## config.mk

```make
export PLATFORM = ihp-sg13g2
export DESIGN_NAME = hilo_commit_unit
export DESIGN_NICKNAME = d
export VERILOG_FILES = /design/src/rtl/hilo_commit_unit.sv
export SDC_FILE = /design/constraint.sdc
export NUM_CORES = 1
export LEC_CHECK = 0
export ABC_AREA = 1
export BUFFER_PORTS_ARGS = -buffer_cell sg13g2_buf_2
export CAP_MARGIN = 20
export CORE_MARGIN = 20
export CORE_UTILIZATION = 35
export CTS_BUF_LIST = sg13g2_buf_8
export CTS_CLUSTER_DIAMETER = 100
export CTS_CLUSTER_SIZE = 8
export DETAILED_ROUTE_END_ITERATION = 12
export GPL_ROUTABILITY_DRIVEN = 0
export GPL_TIMING_DRIVEN = 0
export HOLD_SLACK_MARGIN = 0.12
export PLACE_DENSITY = 0.57
export SYNTH_ARGS = -nofsm -noshare
export SYNTH_HDL_FRONTEND = slang
export SYNTH_SLANG_ARGS = --single-unit
```

## constraint.sdc

```tcl
create_clock -name Clk -period 2.1 [get_ports Clk]
set_input_delay 0.42 -clock Clk [delete_from_list [all_inputs] [get_ports Clk]]
set_output_delay 0.42 -clock Clk [all_outputs]
set_load 0.02 [all_outputs]
```

## src/rtl/hilo_commit_unit.sv

```systemverilog
// HiLo commit unit: carries ALU Hi/Lo writes through MEM and WB slots,
// owns the architectural 64-bit HiLo register and feeds HiLo back to EX.
//
// Ports:
//   Clk, Rst          clock, synchronous active-high reset
//   Stall             freeze every register (commit and counter too)
//   Flush             squash the write request of the EX instruction
//   Write, Hi, Lo     ALU Hi/Lo write request and data from EX
//   HiLoRead          EX instruction reads HiLo
//   HiLo              value for the ALU HiLo input, {Hi,Lo}
//   HiLoArch          committed architectural {Hi,Lo}
//   Pending           a write is in flight in MEM or WB
//   HazardStall       HiLo read-after-write stall request
//   CommitCount       number of commits, wraps at 2^CNT_W
//
// Build option: define HILO_BYPASS_EN to forward in-flight writes to HiLo
// (HazardStall then stays 0). Without it HiLo is the architectural value
// and HazardStall = HiLoRead & Pending.

module hilo_commit_unit #(
    parameter int CNT_W = 16
) (
    input  logic             Clk,
    input  logic             Rst,
    input  logic             Stall,
    input  logic             Flush,
    input  logic             Write,
    input  logic [31:0]      Hi,
    input  logic [31:0]      Lo,
    input  logic             HiLoRead,
    output logic [63:0]      HiLo,
    output logic [63:0]      HiLoArch,
    output logic             Pending,
    output logic             HazardStall,
    output logic [CNT_W-1:0] CommitCount
);

    typedef struct packed {
        logic        valid;
        logic [31:0] hi;
        logic [31:0] lo;
    } slot_t;

    slot_t            mem_q;
    slot_t            wb_q;
    logic [31:0]      arch_hi;
    logic [31:0]      arch_lo;
    logic [CNT_W-1:0] commit_cnt;

    // Data is captured even when the request is not valid; only the
    // valid bit decides whether the slot will ever be seen or committed.
    always_ff @(posedge Clk) begin
        if (Rst) begin
            mem_q      <= '0;
            wb_q       <= '0;
            arch_hi    <= '0;
            arch_lo    <= '0;
            commit_cnt <= '0;
        end else if (!Stall) begin
            mem_q.valid <= Write & ~Flush;
            mem_q.hi    <= Hi;
            mem_q.lo    <= Lo;
            wb_q        <= mem_q;
            if (wb_q.valid) begin
                arch_hi    <= wb_q.hi;
                arch_lo    <= wb_q.lo;
                commit_cnt <= commit_cnt + CNT_W'(1);
            end
        end
    end

    assign HiLoArch    = {arch_hi, arch_lo};
    assign Pending     = mem_q.valid | wb_q.valid;
    assign CommitCount = commit_cnt;

`ifdef HILO_BYPASS_EN
    logic [63:0] fwd;
    logic        unused_read;

    // Youngest in-flight write wins.
    always_comb begin
        fwd = {arch_hi, arch_lo};
        if (mem_q.valid) begin
            fwd = {mem_q.hi, mem_q.lo};
        end else if (wb_q.valid) begin
            fwd = {wb_q.hi, wb_q.lo};
        end
    end

    assign unused_read = HiLoRead;
    assign HiLo        = fwd;
    assign HazardStall = 1'b0;
`else
    // Without forwarding a reader must wait until every in-flight
    // write has committed.
    assign HiLo        = {arch_hi, arch_lo};
    assign HazardStall = HiLoRead & Pending;
`endif

endmodule

```

== Word-level counts from Yosys, hierarchy flattened ==
Cells that the tools add are included.
Cells by class
  add/sub/neg operators: 1
  bitwise operators: 5
  reductions and logical operators: 1
Operators by type and width (count)
  16-bit by 1-bit adder with 16-bit output (second input constant): 1
  1-bit bitwise AND: 2
  1-bit NOT: 2
  2-bit AND reduction: 1
  1-bit bitwise OR: 1
Word-level totals
  register bits: 210
  logic and storage cells: 16

== Logic depth before layout (Yosys ltp) ==
  depth after elaboration: 2
  gate-level depth with buffers: 12
  mapped depth without buffers: 11

== Worst setup path after synthesis ==
Ideal clock, no wire load.
  path kind: input to register
  start point: input port Stall
  end point: register commit_cnt[15], in the netlist CommitCount[15]
  arrival: 1.518 ns
  path slack: 0.463 ns
  stages on the path: 11
  path buffers: 1
  cell sequence: buf_8 -> inv_4 -> nand2_2 -> nor2_2 -> nand4_1 -> nor3_2 -> nand4_1 -> nor3_2 -> nand3_1 -> nand2b_1 -> nor2b_2
Between the ends
  longest elaborated chain between the ends: 2
RTL lines
  start, declared: RTL line 25  | input logic Stall,
  1-bit NOT (no line)
  2-bit AND reduction (no line)
  end signal, assigned: RTL line 67  | commit_cnt <= commit_cnt + CNT_W'(1);
  end, declared: RTL line 48  | logic [CNT_W-1:0] commit_cnt;
No other way between the ends.
A chain may end at the register's enable or synchronous reset.

== Worst setup path in the final report ==
Ends and elaborated chain as after synthesis.

==> flow_metrics.py <==
metrics = {
    "outcome": {
        "status": "complete, no violations",
    },
    "detailed_routing": {
        "vias_per_cell": 4.91,
        "drt_pass1_iterations": 4,
        "num_vias": 7115,
        "antenna_left": 0,
        "metal4WireLength_um": 427,
        "wl_metal3_um": 16100,
        "routedWlPerCell_um": 24.7,
        "wl_metal2_um": 19200,
        "wl_um": 35800,
        "drtIter0Drc": 211,
        "drc": 0,
    },
    "timing": {
        "fin_skew_ps": 8.04,
        "fmax_mhz": 588,
        "final-hold-violation-count": 0,
        "drv_slew": 0,
        "finalCritPeriodShare": 0.809,
        "fin_tns_setup_ps": 0,
        "final.min_clock_period_ps": 1700,
        "setup_viol": 0,
        "worst_pin_slew_ps": 306,
        "drv_fanout": 0,
        "rsz0062_at_grt": "false",
        "fin_ws_ps": 400,
        "slew_headroom": 0.878,
    },
    "floorplan": {
        "start_util": 0.362,
        "chipHeight_um": 254,
        "die_area_um2": 64600,
        "n_tap_cell": 0,
        "rows": 55,
        "io_pins": 216,
        "coreArea_um2": 44400,
        "die_x_um": 254,
    },
    "synth": {
        "synthCells": 928,
        "yosys-top-cells-count": "dfrbpq_1, o21ai_1, a21oi_1",
        "syn-mean-instance-area_um2": 17.3,
        "yosys-top-cells-area": "dfrbpq_1, o21ai_1, a21oi_1",
        "ys_seq_area_frac": 0.641,
        "synth_top_cell_by_area": "dfrbpq_1",
        "ys_warn_count": 1,
        "synth_cell_types": 20,
        "synthFlopType": "dfrbpq_1",
        "yosys_register_bits": 210,
        "synth_top_area_frac": 0.641,
        "syn-cell-area_um2": 16100,
        "yosysMostFrequentCell": "dfrbpq_1",
    },
    "placement": {
        "placed_area_um2": 20000,
        "hpwl_um": 29000,
        "port_buffers": 213,
        "place_inst": 1414,
        "dpl_worst_slack_ps": 18.5,
    },
    "clock_tree": {
        "post_cts.repair.setup_buffers": 0,
        "clk_latency_ps": 270,
        "cts.path.max_buffers": 3,
        "cts_tree": "built",
        "htree_num_levels": 2,
        "cts.sinks": 210,
        "ctsHoldBuffers": 0,
        "post_cts_resized": 0,
        "cts-root-buf": "buf_8",
        "cts_inserted_buffers": 32,
        "path_clk_slew_ps": 30,
    },
    "layout": {
        "area_growth_pct": 29.3,
        "fill_cells": 2703,
        "postLayoutCellArea_um2": 20800,
        "fin_nets": 1518,
        "num_antenna_cells": 0,
        "drive_gt1_frac": 0.177,
        "final-instance-count-excl-fill": 1448,
    },
    "global_routing": {
        "grt_pass1_wl_um": 53400,
        "grt_max_degree": 9,
        "gr-usage-all-layers": 0.0718,
        "antenna_found_initial": 0,
        "grt.overflow.total": 0,
        "grt_pass1_vias": 7328,
    },
    "worst_hold_path": {
        "hold_path.class": "reg -> reg",
    },
    "power": {
        "power_density_nw_per_um2": 408,
        "comb_power_share": 0.071,
        "p_total_uw": 8470,
        "switchingPower_uw": 1430,
        "clockPowerShare": 0.253,
        "p_seq_frac": 0.676,
        "sw_frac_of_total": 0.169,
        "vdd_ir_drop_max_mv": 3.14,
        "p_int_uw": 7040,
        "leakage_uw": 1.56,
    },
    "setup_path": {
        "crit_path_top_delay_cell": "nand4_1",
        "crit_chain": "buf_8, inv_4, nand2_2, nor2_2, nand4_1, nor3_2, nand4_1, nor3_2, nand3_1, nand2b_1, nor2b_2",
        "setup.worst_path.class": "in -> reg",
        "crit_path_max_fanout": 7,
        "end_kind": "flip-flop",
        "crit_arrival_ps": 1840,
        "critPathMaxStageDelay_ps": 260,
        "critPathTopFamily": "simple AND/OR/NAND/NOR gates",
        "critical_path_buf_inv_count": 2,
        "worstPathRequired_ps": 2250,
        "startpoint_type": "input port",
    },
    "run": {
        "drv_cap": 0,
    },
}
-- routing by layer --
metal,GRT usage,vias up,share of wire
Metal1,-,4003,-
Metal2,0.177,3057,0.54
Metal3,0.116,55,0.45
Metal4,0,0,0.012
Metal5,0,-,0
-- power groups by stage --
stage / clock [uW] / combinational [uW] / sequential [uW]
after floorplan: 0 / 314 / 5790
after global placement: 0 / 566 / 5780
after detailed placement: 0 / 604 / 5780
after CTS: 2200 / 606 / 5730
after global routing: 2340 / 678 / 5740
final: 2150 / 598 / 5730
-- area by class of cell --
class                   count  area, um^2  area share
repair buffers            277        2400       0.115
tie cells                 210        1520      0.0734
clock inverters             1        18.1    0.000874
clock buffers              33         778      0.0375
multi-input cells         444        4020       0.193
inverters                 143         784      0.0377
flip-flops and latches    210       10300       0.495
plain buffers             130         960      0.0462
-- path summary, 6_finish.rpt --
path                         start  depth (start not counted)  slack [ps]                      endpoint
max                          Stall                         11         400  CommitCount[15]$_SDFFE_PP0P_
min           wb_q[5]$_SDFFE_PP0N_                          2         290       arch_lo[5]$_SDFFE_PP0P_
max reg2reg  wb_q[64]$_SDFFE_PP0N_                          9         450  CommitCount[15]$_SDFFE_PP0P_
min reg2reg   wb_q[5]$_SDFFE_PP0N_                          2         290       arch_lo[5]$_SDFFE_PP0P_
-- cells by family (layout without fill, tap and decap cells) --
group / Yosys count / in the layout / share of synthesized area
flops: 210 / 210 / 0.641
simple gates: 55 / 55 / 0.0304
buf+inv: 273 / 584 / 0.109
other cells: 1 / 210 / 0.000452
compound gates: 389 / 389 / 0.220
-- placed cells by master (no fill, tap or decap) --
cell / netlist / layout
buf_2: 0 / 213
dfrbpq_1: 210 / 210
tiehi: 1 / 210
o21ai_1: 195 / 195
a21oi_1: 194 / 194
buf_1: 129 / 193
inv_1: 142 / 142
buf_8: 1 / 34
nor2_1: 16 / 16
nor3_1: 14 / 14
nand2_1: 7 / 7
nand2b_1: 3 / 3
nand4_1: 3 / 3
nor2b_1: 3 / 3
nand2_2: 2 / 2
nor2_2: 2 / 2
nor3_2: 2 / 2
and2_1: 1 / 1
inv_4: 1 / 1
nand3_1: 1 / 1
nor2b_2: 1 / 1
inv_8: 0 / 1
-- flip-flops by register name, indices dropped and copies added (netlist names) --
name,cells
arch_lo,32
arch_hi,32
CommitCount,16
mem_q,65
wb_q,65
-- through the flow --
step | hold slack [ps] | util
3_3_place_gp | 280 | 0.439
6_report | 287 | 0.468
4_1_cts | 291 | 0.468
5_1_grt | 303 | 0.468
3_5_place_dp | 282 | 0.450
2_1_floorplan | 267 | -
-- worst register-to-register path, stage delays in order, from the launching register on --
cell and delay, ps:
dfrbpq_1 190, nand2_2 100, nor2_2 120, nand4_1 210, nor3_2 170, nand4_1 260
nor3_2 190, nand3_1 130, nand2b_1 60, nor2b_2 100
(Power assumes the default switching activity.)
